File: config.mk
export PLATFORM = ihp-sg13g2
export DESIGN_NAME = instr_issuer_flat
export DESIGN_NICKNAME = d
export VERILOG_FILES = /design/src/rtl/instr_issuer_if.sv /design/src/rtl/instr_issuer.sv /design/src/flat_wrapper.sv
export SDC_FILE = /design/constraint.sdc
export NUM_CORES = 1
export LEC_CHECK = 0
export ABC_AREA = 1
export BUFFER_PORTS_ARGS = -buffer_cell sg13g2_buf_1
export CORE_UTILIZATION = 35
export CTS_CLUSTER_SIZE = 7
export DETAILED_ROUTE_END_ITERATION = 10
export HOLD_SLACK_MARGIN = 0.02
export PLACE_DENSITY_LB_ADDON = 0.15
export SETUP_SLACK_MARGIN = 0.1
export SLEW_MARGIN = 10
export SYNTH_ARGS = -nofsm -noshare
export SYNTH_HDL_FRONTEND = slang
export SYNTH_SLANG_ARGS = --single-unit
File: constraint.sdc
create_clock -name clk -period 3.08 [get_ports clk]
set_input_delay 0.616 -clock clk [delete_from_list [all_inputs] [get_ports clk]]
set_output_delay 0.616 -clock clk [all_outputs]
set_load 0.005 [all_outputs]
File: src/rtl/instr_issuer_if.sv
// Core instruction/result bus between the issuer and the 16-bit ALU/register-file core.
//   inst_out : 16-bit instruction word presented on the core pins ({uio_in, ui_in})
//   res_in   : 8-bit ALU result returned by the core
//   zero_in  : zero flag returned by the core
// master modport is the issuer side; slave modport is the core side.
interface instr_issuer_if;
  logic [15:0] inst_out;
  logic [7:0]  res_in;
  logic        zero_in;

  modport master (output inst_out, input res_in, input zero_in);
  modport slave  (input inst_out, output res_in, output zero_in);
endinterface

File: src/rtl/instr_issuer.sv
// instr_issuer: program-driven instruction source for the pin-fed ALU/register-file core.
// A small program memory is loaded while idle. On start, each instruction is driven
// onto the core bus for HOLD_CYCLES cycles. The core's {zero, result} is then captured
// into a result buffer at the index of that instruction.
//
// Ports:
//   clk, rst_n      clock, asynchronous active-low reset
//   prog_we/addr/data  program load port (accepted only when idle)
//   prog_len        instructions to run (sampled on start, clamped to DEPTH, 0 -> immediate done)
//   start           run request pulse (accepted only when idle)
//   core            instr_issuer_if.master: inst_out to core, res_in/zero_in from core
//   busy            high while issuing/holding
//   done            one-cycle pulse at end of run
//   abort           sticky early-termination flag, cleared by start
//   count           instructions completed in the last/current run
//   rd_addr/rd_data combinational result buffer read, {zero, result}
//
// Optional feature macro: ASSERT_NZ_EN
//   When defined, opcode 3'b101 ends the run early (with abort=1) if the core reports zero.
module instr_issuer #(
  parameter int unsigned DEPTH       = 16,
  parameter int unsigned HOLD_CYCLES = 2,
  localparam int unsigned AW         = $clog2(DEPTH)
) (
  input  logic          clk,
  input  logic          rst_n,
  input  logic          prog_we,
  input  logic [AW-1:0] prog_addr,
  input  logic [15:0]   prog_data,
  input  logic [AW:0]   prog_len,
  input  logic          start,
  instr_issuer_if.master core,
  output logic          busy,
  output logic          done,
  output logic          abort,
  output logic [AW:0]   count,
  input  logic [AW-1:0] rd_addr,
  output logic [8:0]    rd_data
);

  localparam int unsigned HW = (HOLD_CYCLES > 1) ? $clog2(HOLD_CYCLES) : 1;

  localparam logic [2:0] OP_REG_WRITE = 3'b011;
  localparam logic [2:0] OP_ASSERT_NZ = 3'b101;

  typedef enum logic [1:0] {
    S_IDLE,
    S_ISSUE,
    S_HOLD,
    S_DONE
  } state_t;

  state_t state_q, state_d;

  logic [15:0]   prog_mem [DEPTH];
  logic [8:0]    res_mem  [DEPTH];

  logic [AW-1:0] pc_q;
  logic [HW-1:0] hcnt_q;
  logic [15:0]   instr_q;
  logic [AW:0]   len_q;
  logic [AW:0]   count_q;

  logic          start_ok;
  logic          last_hold;
  logic          pc_last;
  logic          stop_early;
  logic [AW:0]   pc_next_ext;
  logic [AW:0]   len_clamped;

  assign start_ok    = (state_q == S_IDLE) && start;
  assign last_hold   = (state_q == S_HOLD) && (hcnt_q == HW'(HOLD_CYCLES - 1));
  assign pc_next_ext = {1'b0, pc_q} + (AW+1)'(1);
  assign pc_last     = (pc_next_ext == len_q);
  assign len_clamped = (prog_len > (AW+1)'(DEPTH)) ? (AW+1)'(DEPTH) : prog_len;

`ifdef ASSERT_NZ_EN
  logic abort_q;

  assign stop_early = last_hold && (instr_q[2:0] == OP_ASSERT_NZ) && core.zero_in;

  always_ff @(posedge clk or negedge rst_n) begin
    if (!rst_n) begin
      abort_q <= 1'b0;
    end else if (start_ok) begin
      abort_q <= 1'b0;
    end else if (stop_early) begin
      abort_q <= 1'b1;
    end
  end

  assign abort = abort_q;
`else
  assign stop_early = 1'b0;
  assign abort      = 1'b0;
`endif

  always_ff @(posedge clk or negedge rst_n) begin
    if (!rst_n) begin
      state_q <= S_IDLE;
    end else begin
      state_q <= state_d;
    end
  end

  always_comb begin
    state_d = state_q;
    unique case (state_q)
      S_IDLE: begin
        if (start) begin
          state_d = (prog_len == '0) ? S_DONE : S_ISSUE;
        end
      end
      S_ISSUE: state_d = S_HOLD;
      S_HOLD: begin
        if (last_hold) begin
          state_d = (stop_early || pc_last) ? S_DONE : S_ISSUE;
        end
      end
      S_DONE:  state_d = S_IDLE;
      default: state_d = S_IDLE;
    endcase
  end

  always_ff @(posedge clk or negedge rst_n) begin
    if (!rst_n) begin
      pc_q    <= '0;
      hcnt_q  <= '0;
      instr_q <= '0;
      len_q   <= '0;
      count_q <= '0;
    end else begin
      if (start_ok) begin
        pc_q    <= '0;
        count_q <= '0;
        len_q   <= len_clamped;
      end
      if (state_q == S_ISSUE) begin
        instr_q <= prog_mem[pc_q];
        hcnt_q  <= '0;
      end
      if (state_q == S_HOLD) begin
        if (!last_hold) begin
          hcnt_q <= hcnt_q + HW'(1);
        end else begin
          count_q <= count_q + (AW+1)'(1);
          // pc only advances when another instruction follows, so it never wraps
          if (!stop_early && !pc_last) begin
            pc_q <= pc_q + AW'(1);
          end
        end
      end
    end
  end

  // Memories are intentionally not reset.
  always_ff @(posedge clk) begin
    if ((state_q == S_IDLE) && prog_we) begin
      prog_mem[prog_addr] <= prog_data;
    end
    if (last_hold) begin
      res_mem[pc_q] <= {core.zero_in, core.res_in};
    end
  end

  // Register writes present opcode 000 until the last hold cycle so the core
  // performs exactly one write, after its operands have settled.
  always_comb begin
    core.inst_out = '0;
    if (state_q == S_HOLD) begin
      core.inst_out = instr_q;
      if ((instr_q[2:0] == OP_REG_WRITE) && !last_hold) begin
        core.inst_out[2:0] = 3'b000;
      end
    end
  end

  assign busy    = (state_q == S_ISSUE) || (state_q == S_HOLD);
  assign done    = (state_q == S_DONE);
  assign count   = count_q;
  assign rd_data = res_mem[rd_addr];

endmodule

File: src/flat_wrapper.sv
// flat-port wrapper written by rule: the top's interface ports become plain ports
module instr_issuer_flat 
#(
  parameter int unsigned DEPTH       = 16,
  parameter int unsigned HOLD_CYCLES = 2,
  localparam int unsigned AW         = $clog2(DEPTH)
)
  (clk, rst_n, prog_we, prog_addr, prog_data, prog_len, start, busy, done, abort, count, rd_addr, rd_data, core_inst_out, core_res_in, core_zero_in);
  instr_issuer_if core_i ();
  input  logic clk;
  input  logic rst_n;
  input  logic prog_we;
  input  logic [AW-1:0] prog_addr;
  input  logic [15:0] prog_data;
  input  logic [AW:0] prog_len;
  input  logic start;
  output logic busy;
  output logic done;
  output logic abort;
  output logic [AW:0] count;
  input  logic [AW-1:0] rd_addr;
  output logic [8:0] rd_data;
  output wire logic [$bits(core_i.inst_out)-1:0] core_inst_out;
  input wire logic [$bits(core_i.res_in)-1:0] core_res_in;
  input wire logic [$bits(core_i.zero_in)-1:0] core_zero_in;
  assign core_inst_out = core_i.inst_out;
  assign core_i.res_in = core_res_in;
  assign core_i.zero_in = core_zero_in;
  instr_issuer #(.DEPTH(DEPTH), .HOLD_CYCLES(HOLD_CYCLES)) u_core (.clk(clk), .rst_n(rst_n), .prog_we(prog_we), .prog_addr(prog_addr), .prog_data(prog_data), .prog_len(prog_len), .start(start), .core(core_i), .busy(busy), .done(done), .abort(abort), .count(count), .rd_addr(rd_addr), .rd_data(rd_data));
endmodule
==> metrics.txt, run 1 <==
Worst Tran Pin Value roughly 0.47 ns; DR DRC count 0; fin crit share approximately four fifths; CTS-repair resized insts 0; Initial Util 35.3%; most numerous cell in the Yosys netlist nand2_1; R2R setup slack between 1 and 1.5 ns; post-DP HPWL roughly 60000 µm; pin count of the biggest net entering global routing 17; CP required approximately 2.5 ns; tap cells 0; Hold Path Depth 2; Avg Vias per Cell about 5.8; Worst Skew 0.00953 ns; CTS root buf buf_16; DIE AREA between 0.1 and 0.15 mm²; Setup Viol. Count Final 0; Sw Share approximately 22%; final hold vios 0; Post-Route Utilization 41.5%; post-CTS setup repair buffer count 0; register share of total power a little under three fifths; Clock Pin Slew Worst Setup and Hold Paths roughly 0.02 ns; initial DRC count between 600 and 700; max-fanout violation count 1; gp weighted congestion between 0.4 and 0.5; Hold Crit Class reg2reg; Synth top area share between 50 and 60%; DRT Wirelength around 80000 µm; Metal2 Routed Length 39600 µm; Max Slew Vio Count 0; crit-path max FO 8; Critical Path Start Type input pin; first-pass GRT wire length between 100000 and 150000 µm; gr ovfl total 0; Metal4 wire len ~1100 µm; later-pin clock latency in the skew report 0.33 ns; clock tree buffer depth 3; Hold Buf Count CTS 0; htree depth 4; area leader, netlist dfrbpq_1; Pleak 4020 nW; fmax roughly 410 MHz; vias in the first global route about 17000; Synthesis Warnings 1; nets about 2800; height of the die approximately 360 µm; gr usage total under 10%; violated checks max-fanout violations; Worst Setup End Kind output pin; register area between 0.02 and 0.025 mm²; multi-input logic area roughly 0.012 mm²; cts bufs inserted 79; DRT Pass-1 Iters 4; RSZ-0062 raised after global routing no; CTS tree built; share of layout cells above drive strength 1 4.03%; initial antenna violation count 0; Metal3 WL between 30000 and 40000 µm; row cnt 85; drt wl/cell roughly 28 µm; CP Class in2out; Hold Slack between 0.2 and 0.3 ns; Final Critical Period 2.46 ns; ANT nets after route 0; R2R cell count 7; peak supply drop 0.0105 V; total of fill cells in the finished design approximately 6400; largest cells by area after synthesis dfrbpq_1 58%, o21ai_1 11%, nand2_1 9.8%; PwrDens approximately 450 mW/mm²; die width approximately 360 µm; Synth Cell Area ~0.037 mm²; Core Footprint slightly above 0.1 mm²; Clock Sinks roughly 430; post-synthesis sequential area ratio 57.8%; Synth Instances about 2200; via count 16100; Comb power frac 14.2%; clock share of power approximately 29%; total power draw 0.0193 W; antenna cells 0; Mapped Avg Cell Area 16.9 µm²; Port Buf Inserts 73; slew margin rel. 81.1%; CP arrival approximately 1.8 ns; status complete, but fails checks; #FFs+latches synth roughly 430; setup TNS 0 ns; switching pwr between 0.004 and 0.005 W; Netlist cell types 29; Ports 75; Max Cap Viol 0; Area Overhead vs Synth 17.5%; Internal Dissipation roughly 0.015 W; Post-synth top flop dfrbpq_1; top post-synthesis cells by count 494 x nand2_1, 454 x o21ai_1, 433 x dfrbpq_1
registers in the layout, summed over array words and instances (netlist names):
register	count
u_core.res_mem	144
u_core.state_q	2
u_core.len_q	5
u_core.hcnt_q	1
u_core.pc_q	4
u_core.prog_mem	256
u_core.instr_q	16
u_core.count	5
final timing paths:
check                                 startpoint               endpoint
max                                   rd_addr[2]             rd_data[0]
min                        u_core.prog_mem[3][7]  u_core.prog_mem[3][7]
max reg2reg                       u_core.pc_q[1]     u_core.instr_q[15]
min reg2reg                u_core.prog_mem[3][7]  u_core.prog_mem[3][7]
max in group asynchronous                  rst_n      u_core.instr_q[3]
min in group asynchronous                  rst_n        u_core.count[0]
cell usage in the layout, fill, tap and decap left out:
cell,count
a21oi_1,120
a22oi_1,146
and2_1,5
buf_1,319
buf_16,81
buf_2,8
buf_4,1
dfrbpq_1,433
inv_1,112
inv_2,3
inv_4,1
inv_8,1
nand2_1,494
nand2_2,5
nand2b_1,34
nand3_1,81
nand4_1,1
nor2_1,37
nor2_2,11
nor2b_1,4
nor2b_2,1
nor3_1,18
nor4_1,2
o21ai_1,454
tiehi,400
tielo,1
xnor2_1,2
xor2_1,3
logic make-up after synthesis:
family,share of synthesized area [%]
DFF,57.8
other,0.0396
xor gates and xnor gates,0.198
AOI/OAI and AO/OA,18.5
buffers and inverters,8.79
and+or+nand+nor,14.6
area by class of cell:
| class | instances | area share, % |
|---|---|---|
| clock inverters | 1 | 0.0126 |
| multi-input cells | 1418 | 28.4 |
| inverters | 116 | 1.52 |
| flip-flops and latches | 433 | 49.2 |
| clock buffers | 81 | 8.53 |
| repair buffers | 328 | 5.57 |
| tie cells | 401 | 6.75 |
through the flow:
stage | instance area (µm²) | setup WS, ns | std cells
floorplan | 39600 | 1.19 | 2571
global route | 43100 | 0.455 | 2778
detailed placement | 39400 | 0.613 | 2696
CTS | 43100 | 0.608 | 2778
finish | 43100 | 0.624 | 2778
global placement | 39400 | 0.626 | 2696
worst max-delay path, cell delays in order:
cell,delay [ns]
buf_1,0.15
buf_1,0.20
buf_1,0.19
buf_1,0.20
nand2b_1,0.09
nand3_1,0.05
nand3_1,0.08
nand3_1,0.06
nand2_1,0.11
buf_1,0.10
metal layers:
layer / up-vias / track usage, % / part of all wire, %
Metal1: 8488 / - / -
Metal2: 7453 / 17.8 / 50
Metal3: 166 / 14.4 / 48
Metal4: 0 / 0.0820 / 1.4
Metal5: - / 0 / 0
power groups by stage:
stage          clock [W]  combinational [W]  sequential, W
2_1_floorplan          0            0.00201         0.0108
3_3_place_gp           0            0.00269         0.0110
3_5_place_dp           0            0.00274         0.0110
4_1_cts          0.00572            0.00276         0.0110
5_1_grt          0.00594            0.00314         0.0111
6_report         0.00564            0.00275         0.0110
Power figures use the tool's default switching activity.
==> inputs of run 2 (changes only) <==
==> constraint.sdc (replaced) <==
create_clock -name clk -period 2.35 [get_ports clk]
set_input_delay 0.47 -clock clk [delete_from_list [all_inputs] [get_ports clk]]
set_output_delay 0.47 -clock clk [all_outputs]
set_load 0.005 [all_outputs]
==> run 2 against run 1 <==
- combinational power grew 36%
- largest cell class unchanged
- flip-flop and latch count did not move
- critical path type unchanged
- largest power group unchanged
- via count rose by 1.0%
- setup slack lost 0.35 ns
- clock power up 31%
- routed wire length up 0.58%
- the flow still finishes with violations (max-fanout violations)
- highest routed layer unchanged
==> metrics.txt, run 2 (synthesized netlist as in run 1, its figures left out) <==
status complete, but fails checks; violated checks max-fanout violations; first-pass GRT wire length 120000 µm (+1.5%); gp weighted congestion 0.480 (+1.6%); gr ovfl total 0 (unchanged); Core Footprint 0.104 mm² (unchanged); CP Class in2out; Metal2 Routed Length 39800 µm (+0.58%); HP Start u_core.res_mem[14][5]; max-fanout violation count 1 (unchanged); Hold Buf Count CTS 0 (unchanged); fin crit share slightly below 90%; Initial Util 35.3% (unchanged); cts bufs inserted 79 (unchanged); setup TNS 0 ns (unchanged); vias in the first global route 17000 (+1.7%); height of the die 359 µm (unchanged); Ports 75 (unchanged); initial antenna violation count 0 (unchanged); CTS tree built; Hold Path Depth 2 (unchanged); Max Slew Vio Count 0 (unchanged); Metal3 WL 38500 µm (+0.74%); htree depth 4 (unchanged); Largest Register u_core.prog_mem; initial DRC count 648 (-5.0%); final hold vios 0 (unchanged); leading cell types in the layout, fill and taps excluded 494 x nand2_1, 454 x o21ai_1, 433 x dfrbpq_1, 400 x tiehi, 304 x buf_1; share of layout cells above drive strength 1 5.05% (+1.0 points); slew margin rel. 74.8% (-6.3 points); DIE AREA 0.129 mm² (unchanged); Top Registers u_core.prog_mem x256, u_core.res_mem x144, u_core.instr_q x16; pin count of the biggest net entering global routing 17 (unchanged); gr usage total 8.10% (+0.099 points); DRT Wirelength 79400 µm (+0.58%); CP required 1.88 ns (-0.58 ns); Critical Path Start Type input pin; RSZ-0062 raised after global routing no; Metal4 wire len 1090 µm (-4.7%); PwrDens 588 mW/mm² (+31%); Worst Hold Endpoint u_core.res_mem[14][5]; fmax a little under 500 MHz; Setup Viol. Count Final 0 (unchanged); Avg Vias per Cell 5.83 (+0.51%); most common cell after layout, fill and taps aside nand2_1; Placed Area 0.0397 mm² (+0.62%); DRT Pass-1 Iters 4 (unchanged); ANT nets after route 0 (unchanged); clock tree buffer depth 3 (unchanged); total of fill cells in the finished design 6390 (-0.87%); Worst Tran Pin Value 0.633 ns (+0.159 ns); DR DRC count 0 (unchanged); max reg flops 256 (unchanged); Reg-to-Reg End u_core.instr_q[7]; nets 2833 (+0.50%); Worst Skew 0.00949 ns (-0.0000438 ns); Final Cell Area 0.0433 mm² (+0.57%); post-CTS setup repair buffer count 0 (unchanged); post-DP HPWL 61000 µm (+1.5%); drt wl/cell 28.4 µm (about the same); Pleak 4010 nW (-0.10%); CTS root buf buf_16; Area Overhead vs Synth 18.1%; via count 16300 (+1.0%); Max Used Layer Metal4; Max Cap Viol 0 (unchanged); later-pin clock latency in the skew report 0.33 ns (about the same); antenna cells 0 (unchanged); Worst Setup End Kind output pin; row cnt 85 (unchanged); Clock Sinks 433 (unchanged); die width 359 µm (unchanged); tap cells 0 (unchanged); CP arrival 1.61 ns (-0.23 ns); R2R cell count 8 (+1); peak supply drop 0.0164 V (+57%); crit-path max FO 8 (unchanged); R2R Path Start u_core.pc_q[0]; Final Critical Period 2.08 ns; Clock Pin Slew Worst Setup and Hold Paths 0.02 ns (about the same); Port Buf Inserts 73 (unchanged); R2R setup slack 0.48 ns (-0.70 ns); Hold Crit Class reg2reg
[run 2: cell count changes in the layout (fill, tap and decap cells not counted), sizes merged]
cell,change
buf,+14
[run 2: how the worst max path moves through the flow]
stage               slack (ns)    endpoint  depth (start not counted)  startpoint
floorplan                 0.75  rd_data[3]                          8  rd_addr[0]
finish                    0.27  rd_data[6]                         10  rd_addr[0]
global placement          0.28  rd_data[5]                         10  rd_addr[0]
CTS                       0.21  rd_data[6]                         10  rd_addr[0]
detailed placement        0.21  rd_data[6]                         10  rd_addr[0]
global route              0.11  rd_data[4]                         10  rd_addr[0]
[run 2: metal layers]
metal | up-vias | GRT usage, %
Metal1 | 8512 | -
Metal2 | 7577 | 18.4
Metal3 | 181 | 14.3
Metal4 | 0 | 0
Metal5 | - | 0
[run 2: worst max-delay path, cell delays in order]
cell	delay [ns]
buf_1	0.13
buf_2	0.16
buf_1	0.16
buf_1	0.18
a21oi_1	0.11
o21ai_1	0.07
nand3_1	0.12
nand3_1	0.08
nand2_1	0.05
buf_1	0.08
[run 2: cell type report]
class | count | area [µm²] | share of cell area [%]
timing repair buffer | 342 | 2650 | 6.11
inverter | 116 | 655 | 1.51
tie | 401 | 2910 | 6.72
clock inverter | 1 | 5.44 | 0.0126
clock buffer | 81 | 3670 | 8.48
multi-input combinational | 1418 | 12200 | 28.2
sequential | 433 | 21200 | 48.9
[run 2: power by group]
| part | switching (W) | internal [W] | total, W |
|---|---|---|---|
| registers | 0.000916 | 0.0134 | 0.0144 |
| logic | 0.00227 | 0.00145 | 0.00373 |
| clock network | 0.00238 | 0.00500 | 0.00739 |
[run 2: per-stage QoR]
stage	cells	power [W]	setup slack (ns)	util, %	hold WS, ns
after global routing	2792	0.0266	0.108	41.8	0.296
after detailed placement	2710	0.0182	0.209	38.2	0.282
after floorplan	2571	0.0167	0.748	-	0.264
after global placement	2710	0.0180	0.283	38.2	0.276
after CTS	2792	0.0256	0.209	41.7	0.289
final	2792	0.0255	0.272	41.8	0.286
[run 2: repair_timing]
action / 4_1_cts / 5_1_grt
gates resized for setup: 0 / 1
hold endpoints to repair: 0 / 0
setup endpoints to repair: 0 / 1
==> inputs of run 3 (changes only) <==
--- a/config.mk
+++ b/config.mk
@@ -5,7 +5,7 @@
 export SDC_FILE = /design/constraint.sdc
 export NUM_CORES = 1
 export LEC_CHECK = 0
-export ABC_AREA = 1
+export ABC_AREA = 0
 export BUFFER_PORTS_ARGS = -buffer_cell sg13g2_buf_1
 export CORE_UTILIZATION = 35
 export CTS_CLUSTER_SIZE = 7
==> run 3 against run 2 <==
- the flow still finishes with violations (max-fanout violations)
- power is 2.9% higher
- register-to-register slack improved by 0.05 ns
- cell area rose by 0.46%
- final cell count down 34%
- sequential share of layout area down 0.22 points
- global-route usage down 1.4 points
- critical path depth fell by 4
- area after synthesis increased by 1.1%
- synthesized cell count decreased by 40%
- largest cell class unchanged
- highest routed layer unchanged
==> metrics.txt, run 3 <==
status complete, but fails checks; violated checks max-fanout violations; Metal3 Use GR 11.2% (-3.1 points); htree depth 4 (unchanged); most common cell after layout, fill and taps aside dfrbpq_1; total power draw 0.0262 W (+2.9%); #FFs+latches synth 433 (unchanged); cts bufs inserted 79 (unchanged); setup TNS 0 ns (unchanged); Pleak 4100 nW (+2.3%); gr usage total 6.72% (-1.4 points); Largest Register u_core.prog_mem; Final Critical Period 2.07 ns (-0.00755 ns); initial DRC count 322 (-50%); Clock Sinks 433 (unchanged); Ports 75 (unchanged); PwrDens 602 mW/mm² (+2.4%); Placed Area 0.0399 mm² (+0.51%); Core Footprint 0.104 mm² (+0.59%); top post-synthesis cells by count 433 x dfrbpq_1, 419 x mux2_1, 125 x mux4_1; Critical Path Start Type input pin; later-pin clock latency in the skew report 0.33 ns (about the same); pin count of the biggest net entering global routing 17 (unchanged); Metal4 Resource Use GR 0% (unchanged); Synth Instances 1295 (-40%); Top Registers u_core.prog_mem x256, u_core.res_mem x144, u_core.instr_q x16; Mapped Avg Cell Area 28.6 µm² (+70%); antenna cells 0 (unchanged); slowest stage delay, CP 0.31 ns (+0.13 ns); max-fanout violation count 1 (unchanged); DR DRC count 0 (unchanged); ANT nets after route 0 (unchanged); first-pass GRT wire length 98500 µm (-18%); Crit-path slowest cell buf_1; max reg flops 256 (unchanged); Max Slew Vio Count 0 (unchanged); Synth top area share 57.2% (-0.66 points); CP Class in2out; DIE AREA 0.130 mm² (+1.0%); tap cells 0 (unchanged); post-DP HPWL 50700 µm (-17%); vias in the first global route 12500 (-27%); largest cells by area after synthesis dfrbpq_1 57%, mux2_1 20%, mux4_1 13%; DRT Pass-1 Iters 4 (unchanged); Area Overhead vs Synth 17.4%; Avg Vias per Cell 5.93 (+1.8%); Worst Skew 0.00706 ns (-0.00243 ns); fin crit share 88.1% (-0.32 points); slew margin rel. 80.6% (+5.9 points); Clock Pin Slew Worst Setup and Hold Paths 0.02 ns (about the same); CTS tree built; post-synthesis sequential area ratio 57.2% (-0.66 points); Port Buf Inserts 73 (unchanged); gr ovfl total 0 (unchanged); height of the die 361 µm (+0.51%); drt wl/cell 35.8 µm (+26%); Hold Buf Count CTS 0 (unchanged); Synth Cell Area 0.0371 mm² (+1.1%); Top cell by count, worst path buf_1; fmax 483 MHz (+0.36%); Final Cell Area 0.0435 mm² (+0.46%); die width 361 µm (+0.51%); Hold Path Depth 2 (unchanged); grt peak-use layer Metal2; CP Cell Sequence buf_1, buf_1, buf_1, mux4_1, mux4_1, buf_1; share of layout cells above drive strength 1 7.17% (+2.1 points); final hold vios 0 (unchanged); Worst Setup End Kind output pin; leading cell types in the layout, fill and taps excluded 433 x dfrbpq_1, 419 x mux2_1, 400 x tiehi, 207 x buf_1, 125 x mux4_1; DRT Wirelength 66400 µm (-16%); most numerous cell in the Yosys netlist dfrbpq_1; Synthesis Warnings 1 (unchanged); CTS root buf buf_16; Setup Viol. Count Final 0 (unchanged); R2R cell count 6 (-2); GR Util Metal2 16.1% (-2.3 points); initial antenna violation count 0 (unchanged); Initial Util 35.5% (+0.19 points); gp weighted congestion 0.479 (-0.25%); RSZ-0062 raised after global routing no; nets 1895 (-33%); crit-path max FO 8 (unchanged); peak supply drop 0.00606 V (-63%); CP arrival 1.60 ns (about the same); Max Cap Viol 0 (unchanged); clock tree buffer depth 3 (unchanged); CTS-repair resized insts 0 (unchanged); Hold Crit Class reg2reg; row cnt 85 (unchanged); post-CTS setup repair buffer count 0 (unchanged); Post-synth top flop dfrbpq_1; CP required 1.88 ns (about the same); area leader, netlist dfrbpq_1; via count 11000 (-32%); Netlist cell types 36 (+24%); Worst Tran Pin Value 0.486 ns (-0.147 ns)
[run 3: changes by cell type after synthesis, moves of 104 or more]
cell     previous run  this run
o21ai_1           454        12
mux2_1              0       419
nand2_1           494        16
a22oi_1           146         4
mux4_1              0       125
a21oi_1           120         8
inv_1             111         7
[run 3: critical path: cells and delay by family]
kind	cells	cell delay, ns
buf+inv	4	0.77
mux	2	0.37
[run 3: power breakdown]
group          internal, W  switching, W
clock network      0.00500       0.00237
logic              0.00283       0.00154
registers           0.0135      0.000924
total               0.0214       0.00483
[run 3: path summary, 6_finish.rpt]
path | from | endpoint | slack, ns
max in group asynchronous | rst_n | u_core.pc_q[1] | 1.45
hold reg to reg | u_core.len_q[2] | u_core.len_q[2] | 0.30
setup / recovery | rd_addr[0] | rd_data[1] | 0.28
min in group asynchronous | rst_n | u_core.count[0] | 0.62
hold / removal | u_core.len_q[2] | u_core.len_q[2] | 0.30
setup reg to reg | u_core.state_q[1] | u_core.res_mem[8][0] | 0.53
[run 3: per-stage QoR]
step	worst slack, ns	hold WS (ns)	std cells	util, %
after floorplan	0.543	0.270	1694	-
after global placement	0.323	0.292	1772	38.2
after detailed placement	0.267	0.294	1772	38.2
after CTS	0.260	0.276	1854	41.7
after global routing	0.196	0.278	1854	41.7
final	0.279	0.299	1854	41.7
[run 3: kinds of logic (layout without fill, tap and decap cells)]
group                     Yosys count  count (layout)  share of synthesized area [%]
AOI/OAI and AO/OA                  28              28                          0.748
xor gates and xnor gates            4               4                          0.157
buffers and inverters             167             327                           5.55
DFF                               433             433                           57.2
muxes                             544             544                           33.3
other                               2             401                         0.0391
and+or+nand+nor                   117             117                           2.99
[run 3: area by class of cell]
type	instances	area, µm²
sequential	433	21200
timing repair buffer	238	1880
inverter	7	38.1
tie	401	2910
clock buffer	81	3670
fill	5950	60900
clock inverter	1	5.44
multi-input combinational	693	13800
[run 3: layer usage]
metal | part of all wire, % | vias to the layer above | routed length (µm)
Metal3 | 46 | 69 | 30300
Metal2 | 54 | 5020 | 35600
Metal4 | 0.73 | 0 | 484
Metal5 | 0 | - | 0
Metal1 | - | 5913 | -
